<file path="config.mk">
export PLATFORM = asap7
export DESIGN_NAME = gpu_conf_regs_flat
export DESIGN_NICKNAME = d
export VERILOG_FILES = /design/src/rtl/gpu_conf_regs_if.sv /design/src/rtl/gpu_conf_regs.sv /design/src/flat_wrapper.sv
export SDC_FILE = /design/constraint.sdc
export NUM_CORES = 1
export LEC_CHECK = 0
export BUFFER_PORTS_ARGS = -buffer_cell BUFx2_ASAP7_75t_R
export CORE_ASPECT_RATIO = 0.7
export CORE_UTILIZATION = 30
export CORNER = TC
export DETAILED_ROUTE_END_ITERATION = 7
export MAX_ROUTING_LAYER = M5
export SLEW_MARGIN = 25
export SYNTH_ARGS = -nofsm -noshare
export SYNTH_HDL_FRONTEND = slang
export SYNTH_SLANG_ARGS = --single-unit
</file>
<file path="constraint.sdc">
# times in ps, capacitances in fF
create_clock -name clk_i -period 1010 [get_ports clk_i]
set_clock_uncertainty 5 [all_clocks]
set_input_delay 0 -clock clk_i [delete_from_list [all_inputs] [get_ports clk_i]]
set_output_delay 0 -clock clk_i [all_outputs]
set_load 2 [all_outputs]
</file>
<file path="src/rtl/gpu_conf_regs_if.sv">
// OBI request/response channel bundles for the GPU configuration register block.
// Request carries the address phase plus grant; response carries the read data phase.
interface obi_req_if;
    logic        req;
    logic        we;
    logic [3:0]  be;
    logic [31:0] addr;
    logic [31:0] wdata;
    logic        gnt;

    modport master (output req, output we, output be, output addr, output wdata, input gnt);
    modport slave  (input req, input we, input be, input addr, input wdata, output gnt);
endinterface

interface obi_rsp_if;
    logic        rvalid;
    logic [31:0] rdata;

    modport master (input rvalid, input rdata);
    modport slave  (output rvalid, output rdata);
endinterface

</file>
<file path="src/rtl/gpu_conf_regs.sv">
// GPU configuration/status registers on an OBI slave port, with a small
// IDLE/RUN/DONE kernel sequencer and a saturating kernel cycle counter.
module gpu_conf_regs #(
    parameter int unsigned CNT_WIDTH     = 32,
    parameter int unsigned ADDR_DEC_BITS = 12
) (
    input  logic     clk_i,
    input  logic     rst_ni,
    obi_req_if.slave conf_regs_req,
    obi_rsp_if.slave conf_regs_rsp,
    input  logic     cu_end_i,
    output logic     gpu_en_o,
    output logic     start_o,
    output logic     busy_o,
    output logic     irq_o
);

    typedef enum logic [1:0] {StIdle, StRun, StDone} state_e;

    localparam logic [ADDR_DEC_BITS-1:0] OffCtrl   = ADDR_DEC_BITS'(32'h00);
    localparam logic [ADDR_DEC_BITS-1:0] OffStart  = ADDR_DEC_BITS'(32'h04);
    localparam logic [ADDR_DEC_BITS-1:0] OffStatus = ADDR_DEC_BITS'(32'h08);
    localparam logic [ADDR_DEC_BITS-1:0] OffCycles = ADDR_DEC_BITS'(32'h0C);
    localparam logic [ADDR_DEC_BITS-1:0] OffIrqEn  = ADDR_DEC_BITS'(32'h10);

    state_e                 state_q, state_d;
    logic [CNT_WIDTH-1:0]   cycles_q, cycles_d;
    logic                   ctrl_en_q, ctrl_en_d;
    logic                   irq_en_q, irq_en_d;
    logic                   start_q, start_d;
    logic                   rvalid_q;
    logic [31:0]            rdata_q, rdata_d;

    logic [ADDR_DEC_BITS-1:0] offset;
    logic                     wr_acc, rd_acc, be0;
    logic                     start_req, done_clr, en_clr;
    logic                     done, busy;
    logic [31:0]              rd_val;
    logic                     unused_bits;

    assign offset  = conf_regs_req.addr[ADDR_DEC_BITS-1:0];
    assign wr_acc  = conf_regs_req.req & conf_regs_req.we;
    assign rd_acc  = conf_regs_req.req & ~conf_regs_req.we;
    assign be0     = conf_regs_req.be[0];
    assign done    = (state_q == StDone);
    assign busy    = (state_q == StRun);

    assign start_req = wr_acc && offset == OffStart  && be0 && conf_regs_req.wdata[0];
    assign done_clr  = wr_acc && offset == OffStatus && be0 && conf_regs_req.wdata[1];
    assign en_clr    = wr_acc && offset == OffCtrl   && be0 && !conf_regs_req.wdata[0];

    assign unused_bits = ^{conf_regs_req.addr >> ADDR_DEC_BITS, conf_regs_req.be[3:1],
                           conf_regs_req.wdata[31:2]};

    // Every request is granted in the cycle it is presented.
    assign conf_regs_req.gnt = conf_regs_req.req;

    always_comb begin
        rd_val = '0;
        case (offset)
            OffCtrl:   rd_val = {31'b0, ctrl_en_q};
            OffStatus: rd_val = {30'b0, done, busy};
            OffCycles: rd_val = 32'(cycles_q);
            OffIrqEn:  rd_val = {31'b0, irq_en_q};
            default:   rd_val = '0;
        endcase
        rdata_d = rd_acc ? rd_val : '0;
    end

    always_comb begin
        state_d   = state_q;
        cycles_d  = cycles_q;
        start_d   = 1'b0;
        ctrl_en_d = ctrl_en_q;
        irq_en_d  = irq_en_q;

        if (wr_acc && offset == OffCtrl && be0) begin
            ctrl_en_d = conf_regs_req.wdata[0];
        end
        if (wr_acc && offset == OffIrqEn && be0) begin
            irq_en_d = conf_regs_req.wdata[0];
        end

        unique case (state_q)
            StIdle, StDone: begin
                if (start_req && ctrl_en_q) begin
                    state_d  = StRun;
                    cycles_d = '0;
                    start_d  = 1'b1;
                end else if (state_q == StDone && done_clr) begin
                    state_d = StIdle;
                end
            end
            StRun: begin
                // Completion beats a simultaneous disable; counter freezes on either exit.
                if (cu_end_i) begin
                    state_d = StDone;
                end else if (en_clr) begin
                    state_d = StIdle;
                end else if (cycles_q != '1) begin
                    cycles_d = cycles_q + CNT_WIDTH'(1);
                end
            end
            default: state_d = StIdle;
        endcase
    end

    always_ff @(posedge clk_i or negedge rst_ni) begin
        if (!rst_ni) begin
            state_q   <= StIdle;
            cycles_q  <= '0;
            ctrl_en_q <= 1'b0;
            irq_en_q  <= 1'b0;
            start_q   <= 1'b0;
            rvalid_q  <= 1'b0;
            rdata_q   <= '0;
        end else begin
            state_q   <= state_d;
            cycles_q  <= cycles_d;
            ctrl_en_q <= ctrl_en_d;
            irq_en_q  <= irq_en_d;
            start_q   <= start_d;
            rvalid_q  <= conf_regs_req.req;
            rdata_q   <= rdata_d;
        end
    end

    assign conf_regs_rsp.rvalid = rvalid_q;
    assign conf_regs_rsp.rdata  = rdata_q;
    assign gpu_en_o             = ctrl_en_q;
    assign start_o              = start_q;
    assign busy_o               = busy;
    assign irq_o                = done & irq_en_q;

endmodule

</file>
<file path="src/flat_wrapper.sv">
// flat-port wrapper written by rule: the top's interface ports become plain ports
module gpu_conf_regs_flat 
#(
    parameter int unsigned CNT_WIDTH     = 32,
    parameter int unsigned ADDR_DEC_BITS = 12
)
  (clk_i, rst_ni, cu_end_i, gpu_en_o, start_o, busy_o, irq_o, conf_regs_req_req, conf_regs_req_we, conf_regs_req_be, conf_regs_req_addr, conf_regs_req_wdata, conf_regs_req_gnt, conf_regs_rsp_rvalid, conf_regs_rsp_rdata);
  obi_req_if conf_regs_req_i ();
  obi_rsp_if conf_regs_rsp_i ();
  input  logic clk_i;
  input  logic rst_ni;
  input  logic cu_end_i;
  output logic gpu_en_o;
  output logic start_o;
  output logic busy_o;
  output logic irq_o;
  input wire logic [$bits(conf_regs_req_i.req)-1:0] conf_regs_req_req;
  input wire logic [$bits(conf_regs_req_i.we)-1:0] conf_regs_req_we;
  input wire logic [$bits(conf_regs_req_i.be)-1:0] conf_regs_req_be;
  input wire logic [$bits(conf_regs_req_i.addr)-1:0] conf_regs_req_addr;
  input wire logic [$bits(conf_regs_req_i.wdata)-1:0] conf_regs_req_wdata;
  output wire logic [$bits(conf_regs_req_i.gnt)-1:0] conf_regs_req_gnt;
  output wire logic [$bits(conf_regs_rsp_i.rvalid)-1:0] conf_regs_rsp_rvalid;
  output wire logic [$bits(conf_regs_rsp_i.rdata)-1:0] conf_regs_rsp_rdata;
  assign conf_regs_req_i.req = conf_regs_req_req;
  assign conf_regs_req_i.we = conf_regs_req_we;
  assign conf_regs_req_i.be = conf_regs_req_be;
  assign conf_regs_req_i.addr = conf_regs_req_addr;
  assign conf_regs_req_i.wdata = conf_regs_req_wdata;
  assign conf_regs_req_gnt = conf_regs_req_i.gnt;
  assign conf_regs_rsp_rvalid = conf_regs_rsp_i.rvalid;
  assign conf_regs_rsp_rdata = conf_regs_rsp_i.rdata;
  gpu_conf_regs #(.CNT_WIDTH(CNT_WIDTH), .ADDR_DEC_BITS(ADDR_DEC_BITS)) u_core (.clk_i(clk_i), .rst_ni(rst_ni), .conf_regs_req(conf_regs_req_i), .conf_regs_rsp(conf_regs_rsp_i), .cu_end_i(cu_end_i), .gpu_en_o(gpu_en_o), .start_o(start_o), .busy_o(busy_o), .irq_o(irq_o));
endmodule
</file>
---- Word-level counts from Yosys, hierarchy flattened ----
Cells that the tools add are included.
storage, ports and cells
  bits in writable memories ............... 0
  memories ................................ 0
  bits in registers ....................... 70
  bits in latches ......................... 0
  memory bits (read-only) ................. 0
  logic and storage cells ................. 59
  bits of input ports ..................... 73
  output and inout port bits .............. 38
cells by class
  div/mod/pow operators ................... 0
  magnitude comparators ................... 0
  multiplexer cells ....................... 14
  shift operators ......................... 0
  reduce and logical (&&, ||, !) cells .... 20
  bitwise logic cells ..................... 4
  eq/ne operators ......................... 13
  add/sub/neg operators ................... 1
  multipliers ............................. 0
operators with widths
  operator               count
  $mux 32                5
  $pmux 32 s4            1
  $pmux 32 s2            1
  $add 32x1->32 const B  1
  $ne 32x32->1 const B   1
  $eq 12x4->1 const B    2
  $logic_and 1x1->1      13
  $eq 12x3->1 const B    1
  $eq 12x5->1 const B    1
  $logic_not 12->1       1
  $mux 2                 4
  $ne 2x2->1 const B     3
  $reduce_and 5->1       1
  $pmux 2 s2             1
  $and 1x1->1            3
  $ne 3x1->1 const B     1
  $ne 3x2->1 const B     1
  $eq 2x1->1 const B     1
  $eq 2x2->1 const B     1
  $logic_not 2->1        1
  $mux 1                 2
  $ne 2x1->1 const B     1
  $reduce_and 2->1       1
  $reduce_bool 2->1      1
  other kinds (3)        3

---- Depth between registers and ports, before layout ----
Gate-level depths: netlist of run 1.
  depth after elaboration ................. 8
  mapped depth ............................ 9
  gate-level depth less buffers ........... 6

---- Worst setup path after synthesis of run 1 ----
Ideal clock, no wire load.
  path kind ............................... register to register
  start ................................... register u_core.cycles_q[3]
  end ..................................... register u_core.cycles_q[28]
  required time ........................... 996.5 ps
  buffers on the path ..................... 1
  setup slack ............................. 657.2 ps
  setup time .............................. 8.5 ps
  clock period less this slack ............ 352.8 ps
  arrival ................................. 339.2 ps
  stages on the path, launching flop included .. 8
  path through ............................ DFFASRHQNx1 -> OR5x1 -> OR4x1 -> BUFx6f -> OR4x1 -> OR3x1 -> AO21x1 -> OA21x2
on the way
  cells in the longest elaborated chain, start to end .. 5
  elaborated cells on any way between the ends .. 8
  classes of those cells .................. add/sub: 1; eq/ne: 2; mux: 4; reduce/logical: 1
RTL lines
  element                 line                  RTL
  from (decl)             gpu_conf_regs.sv:27   logic [CNT_WIDTH-1:0] cycles_q, cycles_d;
  from (signal assigned)  gpu_conf_regs.sv:119  cycles_q <= cycles_d;
  $add 32x1->32           gpu_conf_regs.sv:101  cycles_d = cycles_q + CNT_WIDTH'(1);
  $mux 32                 gpu_conf_regs.sv:100  end else if (cycles_q != '1) begin
  $mux 32                 gpu_conf_regs.sv:98   end else if (en_clr) begin
  $mux 32                 gpu_conf_regs.sv:96   if (cu_end_i) begin
  $pmux 32 s2             gpu_conf_regs.sv:84   unique case (state_q)
Several ways; a longest one is shown, not always the timed one. The select of a mux whose other input is x is not followed.
A chain may end at the register's enable or synchronous reset.

---- Worst setup path in the final report of run 1 ----
  start ................................... register u_core.cycles_q[0]
  end ..................................... register u_core.cycles_q[15]
Same word-level chain as after synthesis.

==> results of run 1 <==
metrics by stage:
stage / total power, mW / setup slack [ps] / util / hold WS [ps]
after global routing: 0.120 / 563 / 0.376 / 1.69
after CTS: 0.117 / 578 / 0.376 / 0.536
final: 0.116 / 580 / 0.376 / -19.1
after global placement: 0.0581 / 588 / 0.356 / 9.23
after floorplan: 0.0547 / 657 / - / -26.2
after detailed placement: 0.0582 / 582 / 0.356 / 9.58
worst max-delay path by stage:
stage,endpoint,slack [ps],cells after the start
2_1_floorplan,u_core.cycles_q[28],657,7
3_3_place_gp,u_core.cycles_q[15],588,6
3_5_place_dp,u_core.cycles_q[15],582,6
4_1_cts,u_core.cycles_q[15],578,6
5_1_grt,u_core.cycles_q[15],563,6
6_report,u_core.cycles_q[15],580,6
flip-flops by register name (all words and copies together), names as in the netlist:
name,flops
u_core.cycles_q,32
u_core.conf_regs_rsp.rvalid,1
u_core.start_o,1
u_core.gpu_en_o,1
u_core.conf_regs_rsp.rdata,32
u_core.irq_en_q,1
u_core.state_q,2
worst max-delay path, delay by kind of cell, from the launching register on:
family / cells / cell delay [ps]
flops: 1 / 78
simple gates: 4 / 271
compound gates: 2 / 63
report_power, final:
| group | internal, mW | switching, mW |
|---|---|---|
| clock | 0.0285 | 0.0295 |
| combinational | 0.00237 | 0.00538 |
| sequential | 0.0497 | 0.000109 |
cell usage after synthesis:
| cell type | n |
|---|---|
| OA21x2 | 15 |
| BUFx6f | 4 |
| AND2x2 | 10 |
| NOR2x1 | 43 |
| OR2x2 | 11 |
| NAND3x1 | 2 |
| BUFx2 | 14 |
| AND3x1 | 12 |
| INVx1 | 69 |
| NAND2x1 | 4 |
| OA31x2 | 1 |
| AND4x1 | 5 |
| AND2x4 | 1 |
| OA211x2 | 2 |
| AO21x1 | 33 |
| OR4x2 | 1 |
| OR5x1 | 7 |
| AO32x1 | 5 |
| AOI21x1 | 8 |
| OR3x1 | 17 |
| BUFx3 | 3 |
| AO22x1 | 1 |
| OAI21x1 | 12 |
| OR4x1 | 23 |
| TIEHIx1 | 1 |
| AOI22x1 | 1 |
| NOR3x1 | 1 |
| DFFASRHQNx1 | 70 |
| AO31x2 | 1 |
| OR3x2 | 1 |
| AND5x1 | 2 |
layer usage:
layer | track usage | vias up | part of all wire
M4 | 0.0269 | 30 | 0.091
M7 | - | - | 0
M5 | 0.0132 | 0 | 0.020
M3 | 0.100 | 192 | 0.46
M6 | - | 0 | 0
M1 | - | 1475 | -
M2 | 0.132 | 2095 | 0.43
cells in the final DEF (no fill, tap or decap), types with 4 or more instances in the layout:
cell type	n
OR3x1	17
OAI21x1	12
OR5x1	7
AND3x1	12
AO21x1	33
AO32x1	5
INVx1	69
OA21x2	15
AOI21x1	8
OR4x1	23
AND2x2	10
AND4x1	5
DFFASRHQNx1	70
NOR2x1	43
TIEHIx1	70
BUFx2	79
OR2x2	11
BUFx4	9
NAND2x1	4
final cells by class:
| cell class | count | area [µm²] | area share |
|---|---|---|---|
| sequential | 70 | 26.5 | 0.413 |
| multi-input combinational | 219 | 21.5 | 0.335 |
| timing repair buffer | 81 | 5.93 | 0.0924 |
| tie | 70 | 3.06 | 0.0477 |
| inverter | 69 | 3.02 | 0.0470 |
| tap | 80 | 2.33 | 0.0363 |
| clock buffer | 12 | 1.47 | 0.0229 |
| clock inverter | 4 | 0.335 | 0.00522 |
logic make-up (layout without fill, tap and decap cells):
family                 Yosys count  count (layout)
and+or+nand+nor                140             140
AOI/OAI and AO/OA               79              79
DFF                             70              70
buffers and inverters           90             166
other                            1              70
timing repair:
item	4_1_cts	5_1_grt
endpoints found under the hold margin	79	0
resized for setup	0	0
hold buffers	22	0
setup buffers	0	0
==> results by group, run 1 <==
Synthesis
  – Compound-gate portion of the synthesized area: 0.157
  – Syn Std Cell Area: between 50 and 60 µm²
  – Syn_area_per_cell: approximately 0.14 µm²
  – Main combinational cell family by area after synthesis: simple AND/OR/NAND/NOR gates
  – Distinct cells, synth: 31
  – Post-synthesis adder-cell area fraction: 0
  – Seq cells post-synth: 70
  – Post-synth top area share: 0.501
  – Simple-gate share of the synthesized area: 0.250
  – Synth area leader: DFFASRHQNx1
  – Mapped Cells: 380
  – XOR/XNOR Fraction of Synth Area: 0
  – Sequential fraction of the synthesis area: 0.501
  – Synth area leaders: DFFASRHQNx1 (50%), NOR2x1 (7.1%), INVx1 (5.7%)
  – Yosys warning total: 1

Worst setup path
  – Cells on worst reg2reg path: 6
  – Crit. Startpoint: u_core.cycles_q[0]
  – Slowest CP cell: DFFASRHQNx1
  – Worst-path cell chain: OR5x1 -> OR4x1 -> OR3x1 -> NAND2x1 -> OA211x2 -> AOI21x1
  – Reg2reg setup slack: just under 600 ps
  – Max stage delay on crit path: 78 ps
  – Reg-to-Reg Start: u_core.cycles_q[0]
  – Reg2reg end: u_core.cycles_q[15]
  – Critical Path AT: between 400 and 500 ps
  – Worst Setup Path Type: flip-flop to flip-flop
  – Required time of the critical path: 1061 ps
  – Endpoint class of the critical path: flip-flop
  – Worst-path fanout max: 14
  – Startpoint Class: flip-flop

Power and ir drop
  – Worst IR Drop VDD: between 0.8 and 0.9 mV
  – Pwr dens: ~1800 nW/µm²
  – LEAKAGE: about 47 nW

Place
  – DP HPWL: 734 µm
  – Number of I/O port buffers: 57
  – Dpl cell area: 60.8 µm²
  – Routability cong.: about 0.58
  – # placed instances: between 500 and 600

STA
  – Pins Over Slew Limit: 0
  – Unrepaired setup endpoints after global routing: no
  – Sum Neg Setup Slack: 0 ps
  – Final hold vios: 21
  – Hold_ws: -19.1 ps
  – Fmax: roughly 2300 MHz
  – Final Critical Period: about 430 ps
  – Final Cycle Share: 0.425
  – Least-Margin Pin Slew: ~260 ps
  – Slew margin rel.: 0.174
  – Setup violators final: 0

Clock network
  – CTS tree: done
  – Total CTS buffers: 9
  – Clk root buf: BUFx4
  – Clock Tree Buf Depth: 2
  – Reg clk slew, reported paths: approximately 22 ps
  – CTS HTree Levels: 3
  – Clock sink count: 70
  – Clk Latency, worst-skew pair: ~63 ps

Die
  – IO Pins: 111
  – Initial Util: 0.310
  – CORE AREA: about 170 µm²
  – Row count: 40
  – Die area: 235 µm²
  – Die Y-Extent: about 13 µm
  – Die Wd: 17.9 µm

Final layout
  – Area Overhead vs Synth: 21.2%
  – Share of layout cells above drive strength 1: 0.267
  – Diode count: 0
  – Fin area: between 60 and 70 µm²
  – Fill cells: ~860
  – Nets: between 500 and 600
  – Non-Filler Instances: slightly above 600

Route
  – Routed length on M4: ~95 µm
  – Iteration-0 DRC Markers: 85
  – Vias/cell: ~6.3
  – Residual DRC count: 0
  – Routed wire length: ~1000 µm
  – Wl on M2: 443 µm
  – Antenna viol nets, final: 0
  – WL M3: roughly 480 µm
  – Routed WL per cell: about 1.7 µm
  – Drt pass-1 iters: 4
  – Via Count: roughly 3,800

Global route
  – Largest net degree at the start of global routing: just over 70
  – First-pass GRT wire length: 1710 µm
  – All-Layer GR Usage: 0.0719
  – GRT Residual Overflow: 0
  – Vias in the first global route: 3,526

Hold path
  – Hold Crit Class: input port to asynchronous set/reset pin

Outcome
  – Outcome: finished, violations left
  – Failing checks: negative hold slack

Run
  – Max Cap Viol: 0
(Power assumes the default switching activity.)
==> inputs of run 2 (changes only) <==
- ABC_AREA: unset -> 1
- clock period: 1010 -> 445 ps (I/O delays scaled with it)
==> results by group, run 2 <==
Route
  – Drt pass-1 iters: 4
  – Vias/cell: approximately 6.2
  – Residual DRC count: 0
  – Routed length on M4: just over 100 µm
  – Iteration-0 DRC Markers: 97
  – Antenna viol nets, final: 0
  – Via Count: between 4,000 and 5,000
  – WL M3: ~550 µm
  – Routed wire length: 1280 µm
  – DR top layer: M5
  – Wl on M2: 575 µm
  – Routed WL per cell: ~1.8 µm

Worst setup path
  – Required time of the critical path: approximately 480 ps
  – Worst-path cell chain: NOR2x1 -> NAND2x1 -> NOR2x2 -> NAND2x2 -> INVx2 -> NAND2x2 -> NAND2x2 -> INVx2 -> NAND2x2 -> OAI21x1
  – Startpoint Class: flip-flop
  – Max stage delay on crit path: slightly below 80 ps
  – Endpoint class of the critical path: flip-flop
  – Slowest CP cell: DFFASRHQNx1
  – Most used cell, CP: NAND2x2
  – Critical Path AT: 406 ps
  – Worst Setup Path Type: flip-flop to flip-flop
  – Worst-path fanout max: 18

Final layout
  – Fill cells: 1,007
  – Most frequent cells in the layout: BUFx2 (86), INVx1 (85), OAI21x1 (74)
  – Share of layout cells above drive strength 1: 0.238
  – Diode count: 0
  – Register area: approximately 27 µm²
  – Nets: 690
  – Area Overhead vs Synth: 20.2%
  – Area of the multi-input gates: ~30 µm²
  – Most common cell after layout, fill and taps aside: BUFx2

Synthesis
  – Distinct cells, synth: 26
  – Cell with the most instances after synthesis: INVx1
  – Most used flip-flop cell after synthesis: DFFASRHQNx1
  – Post-synth ARST share: 1.00
  – Yosys warning total: 1
  – Synth area leader: DFFASRHQNx1
  – Synth area leaders: DFFASRHQNx1 (42%), OAI21x1 (14%), NOR2x1 (6.8%)
  – Top cells by count, synth: INVx1 (85), OAI21x1 (74), DFFASRHQNx1 (70)
  – Syn_area_per_cell: 0.135 µm²
  – Post-synth top area share: 0.424
  – Mapped Cells: about 460
  – Sequential fraction of the synthesis area: 0.424
  – Syn Std Cell Area: roughly 63 µm²
  – Seq cells post-synth: 70

Clock network
  – Postcts setup bufs: 0
  – CTS HTree Levels: 3
  – CTS hold repair buffers: 26
  – Clock sink count: 70
  – Clk Latency, worst-skew pair: 64 ps
  – Reg clk slew, reported paths: roughly 24 ps
  – Clock Tree Buf Depth: 2
  – CTS resizes: 0
  – Clk root buf: BUFx4
  – CTS tree: done
  – Total CTS buffers: 9

Global route
  – All-Layer GR Usage: 0.0772
  – Vias in the first global route: between 4,000 and 5,000
  – First-pass GRT wire length: between 2000 and 2500 µm
  – GRT Residual Overflow: 0
  – Largest net degree at the start of global routing: 48

Run
  – Max Cap Viol: 0

Power and ir drop
  – Worst IR Drop VDD: approximately 1.2 mV
  – Clock Power Share: 0.519
  – Sw Share: 0.332
  – Switching power: 0.0838 mW
  – P_int: ~0.17 mW
  – LEAKAGE: 53.8 nW
  – Part of the power in registers: 0.399
  – Logic pwr share: 0.082
  – Pwr dens: approximately 3400 nW/µm²

STA
  – Unrepaired setup endpoints after global routing: no
  – Pins Over Slew Limit: 0
  – Final Critical Period: 367 ps
  – Final hold vios: 0
  – Sum Neg Setup Slack: 0 ps
  – Least-Margin Pin Slew: 221 ps
  – Post-route worst setup slack: 77.7 ps
  – Setup violators final: 0
  – Slew margin rel.: 0.309
  – Fmax: between 2000 and 3000 MHz
  – Final Cycle Share: 0.825

Die
  – Initial Util: 0.306
  – Die Wd: between 15 and 20 µm
  – Die Y-Extent: about 14 µm
  – IO Pins: approximately 110
  – CORE AREA: a little over 200 µm²
  – Row count: 44
  – Die area: around 270 µm²

Place
  – Pre-CTS WS: about 85 ps
  – Routability cong.: 0.604
  – DP HPWL: slightly below 900 µm
  – Number of I/O port buffers: between 50 and 60

Hold path
  – Hold Crit Class: input port to asynchronous set/reset pin

Outcome
  – Outcome: completed
==> run 2: kinds of logic (layout without fill, tap and decap cells) <==
family,after synthesis,in the layout,synth area share
simple gates,172,172,0.268
buf+inv,106,195,0.0859
compound gates,98,98,0.179
flops,70,70,0.424
xor+xnor,17,17,0.0435
other cells,1,70,0.000698
==> run 2: worst paths after layout <==
kind	cells after the start	startpoint	slack, ps	endpoint
min	5	rst_ni	2	u_core.conf_regs_rsp.rdata[21]
max reg2reg	10	u_core.cycles_q[5]	78	u_core.cycles_q[27]
min reg2reg	3	u_core.cycles_q[29]	71	u_core.cycles_q[29]
max	10	u_core.cycles_q[5]	78	u_core.cycles_q[27]
max in group asynchronous	5	rst_ni	347	u_core.cycles_q[15]
min in group clk_i	6	cu_end_i	6	u_core.state_q[0]
==> run 2: per-layer routing <==
metal	up-vias	global-route usage
M1	1698	-
M2	2474	0.153
M3	203	0.103
M4	45	0.0176
M5	0	0.0178
M6	0	-
M7	-	-
==> run 2: worst max-delay path, delay by kind of cell, from the launching register on <==
kind            cells  cell delay (ps)
compound gates      1               26
simple gates        7              196
buf+inv             2               33
flops               1               79
==> run 2: final cells by class <==
type                       count  area share
clock inverter                 4     0.00445
inverter                      88      0.0517
tie                           70      0.0407
multi-input combinational    287       0.407
timing repair buffer          91      0.0908
sequential                    70       0.352
clock buffer                  12      0.0186
tap                           88      0.0341
==> run 2: per-stage QoR <==
stage                     cells  instance area [µm²]  total power [mW]   util  hold WS (ps)
final                       710                 75.3             0.253  0.368          1.89
after global routing        710                 75.3             0.263  0.368          3.63
after CTS                   706                 74.9             0.254  0.366          2.50
after detailed placement    664                 71.2             0.121  0.348          4.42
after global placement      664                 71.2             0.121  0.348          3.84
after floorplan             533                 65.7             0.113      -         -26.2
==> run 2: power groups by stage <==
stage / Clock [mW] / Sequential, mW / Combinational (mW)
2_1_floorplan: 0 / 0.104 / 0.00853
3_3_place_gp: 0 / 0.104 / 0.0165
3_5_place_dp: 0 / 0.104 / 0.0166
4_1_cts: 0.134 / 0.101 / 0.0196
5_1_grt: 0.140 / 0.101 / 0.0223
6_report: 0.131 / 0.101 / 0.0208
==> inputs of run 3 (changes only) <==
- clock period: 445 -> 335 ps (I/O delays scaled with it)
==> results by group, run 3 (synthesis gave the netlist of run 2 again) <==
Outcome
  – Failing checks: negative hold slack
  – Outcome: finished, violations left

Place
  – # placed instances: 683
  – Dpl cell area: 73.1 µm²
  – Pre-CTS WS: between 15 and 20 ps
  – Number of I/O port buffers: 57
  – DP HPWL: 958 µm
  – Routability cong.: 0.620

Route
  – Routed WL per cell: around 1.8 µm
  – Drt pass-1 iters: 3
  – Routed wire length: ~1300 µm
  – Vias/cell: slightly above 6
  – Residual DRC count: 0
  – Iteration-0 DRC Markers: 96
  – Antenna viol nets, final: 0
  – Via Count: between 4,000 and 5,000

Power and ir drop
  – LEAKAGE: about 57 nW
  – Pwr dens: ~4200 nW/µm²
  – Total power: ~0.32 mW
  – Logic pwr share: 0.085
  – P_int: roughly 0.20 mW
  – Sw Share: 0.372
  – Switching power: approximately 0.12 mW
  – Clock Power Share: 0.496
  – Worst IR Drop VDD: 1.34 mV
  – Part of the power in registers: 0.419

Hold path
  – Hold Crit Class: input port to flip-flop

STA
  – Slew margin rel.: 0.461
  – Final hold vios: 1
  – Final Cycle Share: 0.969
  – Sum Neg Setup Slack: 0 ps
  – Final Critical Period: around 320 ps
  – Pins Over Slew Limit: 0
  – Hold_ws: -0.668 ps
  – Setup violators final: 0
  – Least-Margin Pin Slew: 172 ps
  – Fmax: around 3100 MHz
  – Post-route worst setup slack: roughly 10 ps
  – Unrepaired setup endpoints after global routing: no

Final layout
  – Nets: slightly above 700
  – Fin area: about 77 µm²
  – Most frequent cells in the layout: INVx1 (85), BUFx2 (85), OAI21x1 (74)
  – Non-Filler Instances: 727
  – Area Overhead vs Synth: 22.3%
  – Diode count: 0
  – Share of layout cells above drive strength 1: 0.258

Clock network
  – CTS HTree Levels: 3
  – Clk Latency, worst-skew pair: between 60 and 70 ps
  – Total CTS buffers: 9
  – Clock sink count: 70
  – Clock Tree Buf Depth: 2
  – Reg clk slew, reported paths: 25 ps
  – CTS tree: done
  – Clk root buf: BUFx4
  – Postcts setup bufs: 0

Worst setup path
  – Worst-path fanout max: 18
  – Required time of the critical path: approximately 380 ps
  – Worst Setup Path Type: flip-flop to flip-flop
  – Endpoint class of the critical path: flip-flop
  – Critical Path AT: about 370 ps
  – Startpoint Class: flip-flop

Die
  – IO Pins: between 100 and 150
  – Row count: between 40 and 50
  – Die Wd: about 19 µm
  – Die Y-Extent: between 10 and 15 µm
  – Die area: roughly 270 µm²
  – CORE AREA: 205 µm²
  – Initial Util: 0.306

Global route
  – GRT Residual Overflow: 0
  – First-pass GRT wire length: roughly 2100 µm
  – Vias in the first global route: around 4,300
  – All-Layer GR Usage: 0.0819
  – Largest net degree at the start of global routing: 36

Run
  – Max Cap Viol: 0
[run 3: cell count changes in the layout (fill, tap and decap cells not counted)]
cell,previous run,this run
BUFx10,2,0
BUFx2,86,85
BUFx3,4,20
BUFx6f,2,3
INVx4,1,4
[run 3: power by group through the flow]
stage | registers, mW | logic (mW) | clock network [mW]
after floorplan | 0.138 | 0.0113 | 0
after global placement | 0.138 | 0.0224 | 0
after detailed placement | 0.138 | 0.0227 | 0
after CTS | 0.134 | 0.0269 | 0.161
after global routing | 0.134 | 0.0289 | 0.169
final | 0.134 | 0.0271 | 0.158
[run 3: worst paths after layout]
path                                startpoint                             end  slack, ps  cells after the start
max                         u_core.cycles_q[1]             u_core.cycles_q[27]         10                     10
min                           conf_regs_req_we   u_core.conf_regs_rsp.rdata[0]       -0.7                      4
max reg2reg                 u_core.cycles_q[1]             u_core.cycles_q[27]         10                     10
min reg2reg                u_core.cycles_q[29]  u_core.conf_regs_rsp.rdata[29]         70                      2
max in group asynchronous               rst_ni   u_core.conf_regs_rsp.rdata[6]        264                      5
min in group asynchronous               rst_ni             u_core.cycles_q[24]          6                      6
[run 3: layer usage]
layer	GRT usage	routed length [µm]
M6	-	0
M7	-	0
M5	0.0186	47
M3	0.116	595
M4	0.0248	131
M2	0.150	560
[run 3: worst max-delay path, cell delays in order, from the launching register on]
cell and delay, ps:
DFFASRHQNx1 75, NOR2x2 26, NAND2x2 28, NOR2x2 26, NAND2x2 19, INVx2 10
NAND2x2 14, NAND2x2 12, INVx2 15, NAND2x2 42, OAI21x1 25
[run 3: repair_timing]
| item | CTS | global route |
|---|---|---|
| gates resized for setup | 0 | 0 |
| hold buffers | 28 | 0 |
| hold endpoints to repair | 43 | 0 |
[run 3: per-stage QoR]
step,hold slack (ps),utilization
after floorplan,-26.2,-
after global placement,3.89,0.357
after detailed placement,3.97,0.357
after CTS,0.149,0.374
after global routing,0.0963,0.374
final,-0.668,0.374
[run 3: cell type report]
| type | instances | area, µm² |
|---|---|---|
| fillers | 1003 | 128 |
| multi-input cells | 287 | 30.7 |
| flip-flops and latches | 70 | 26.5 |
| repair buffers | 108 | 8.38 |
| inverters | 88 | 3.89 |
| tie cells | 70 | 3.06 |
| well taps | 88 | 2.57 |
| clock buffers | 9 | 0.919 |
| clock inverters | 7 | 0.598 |
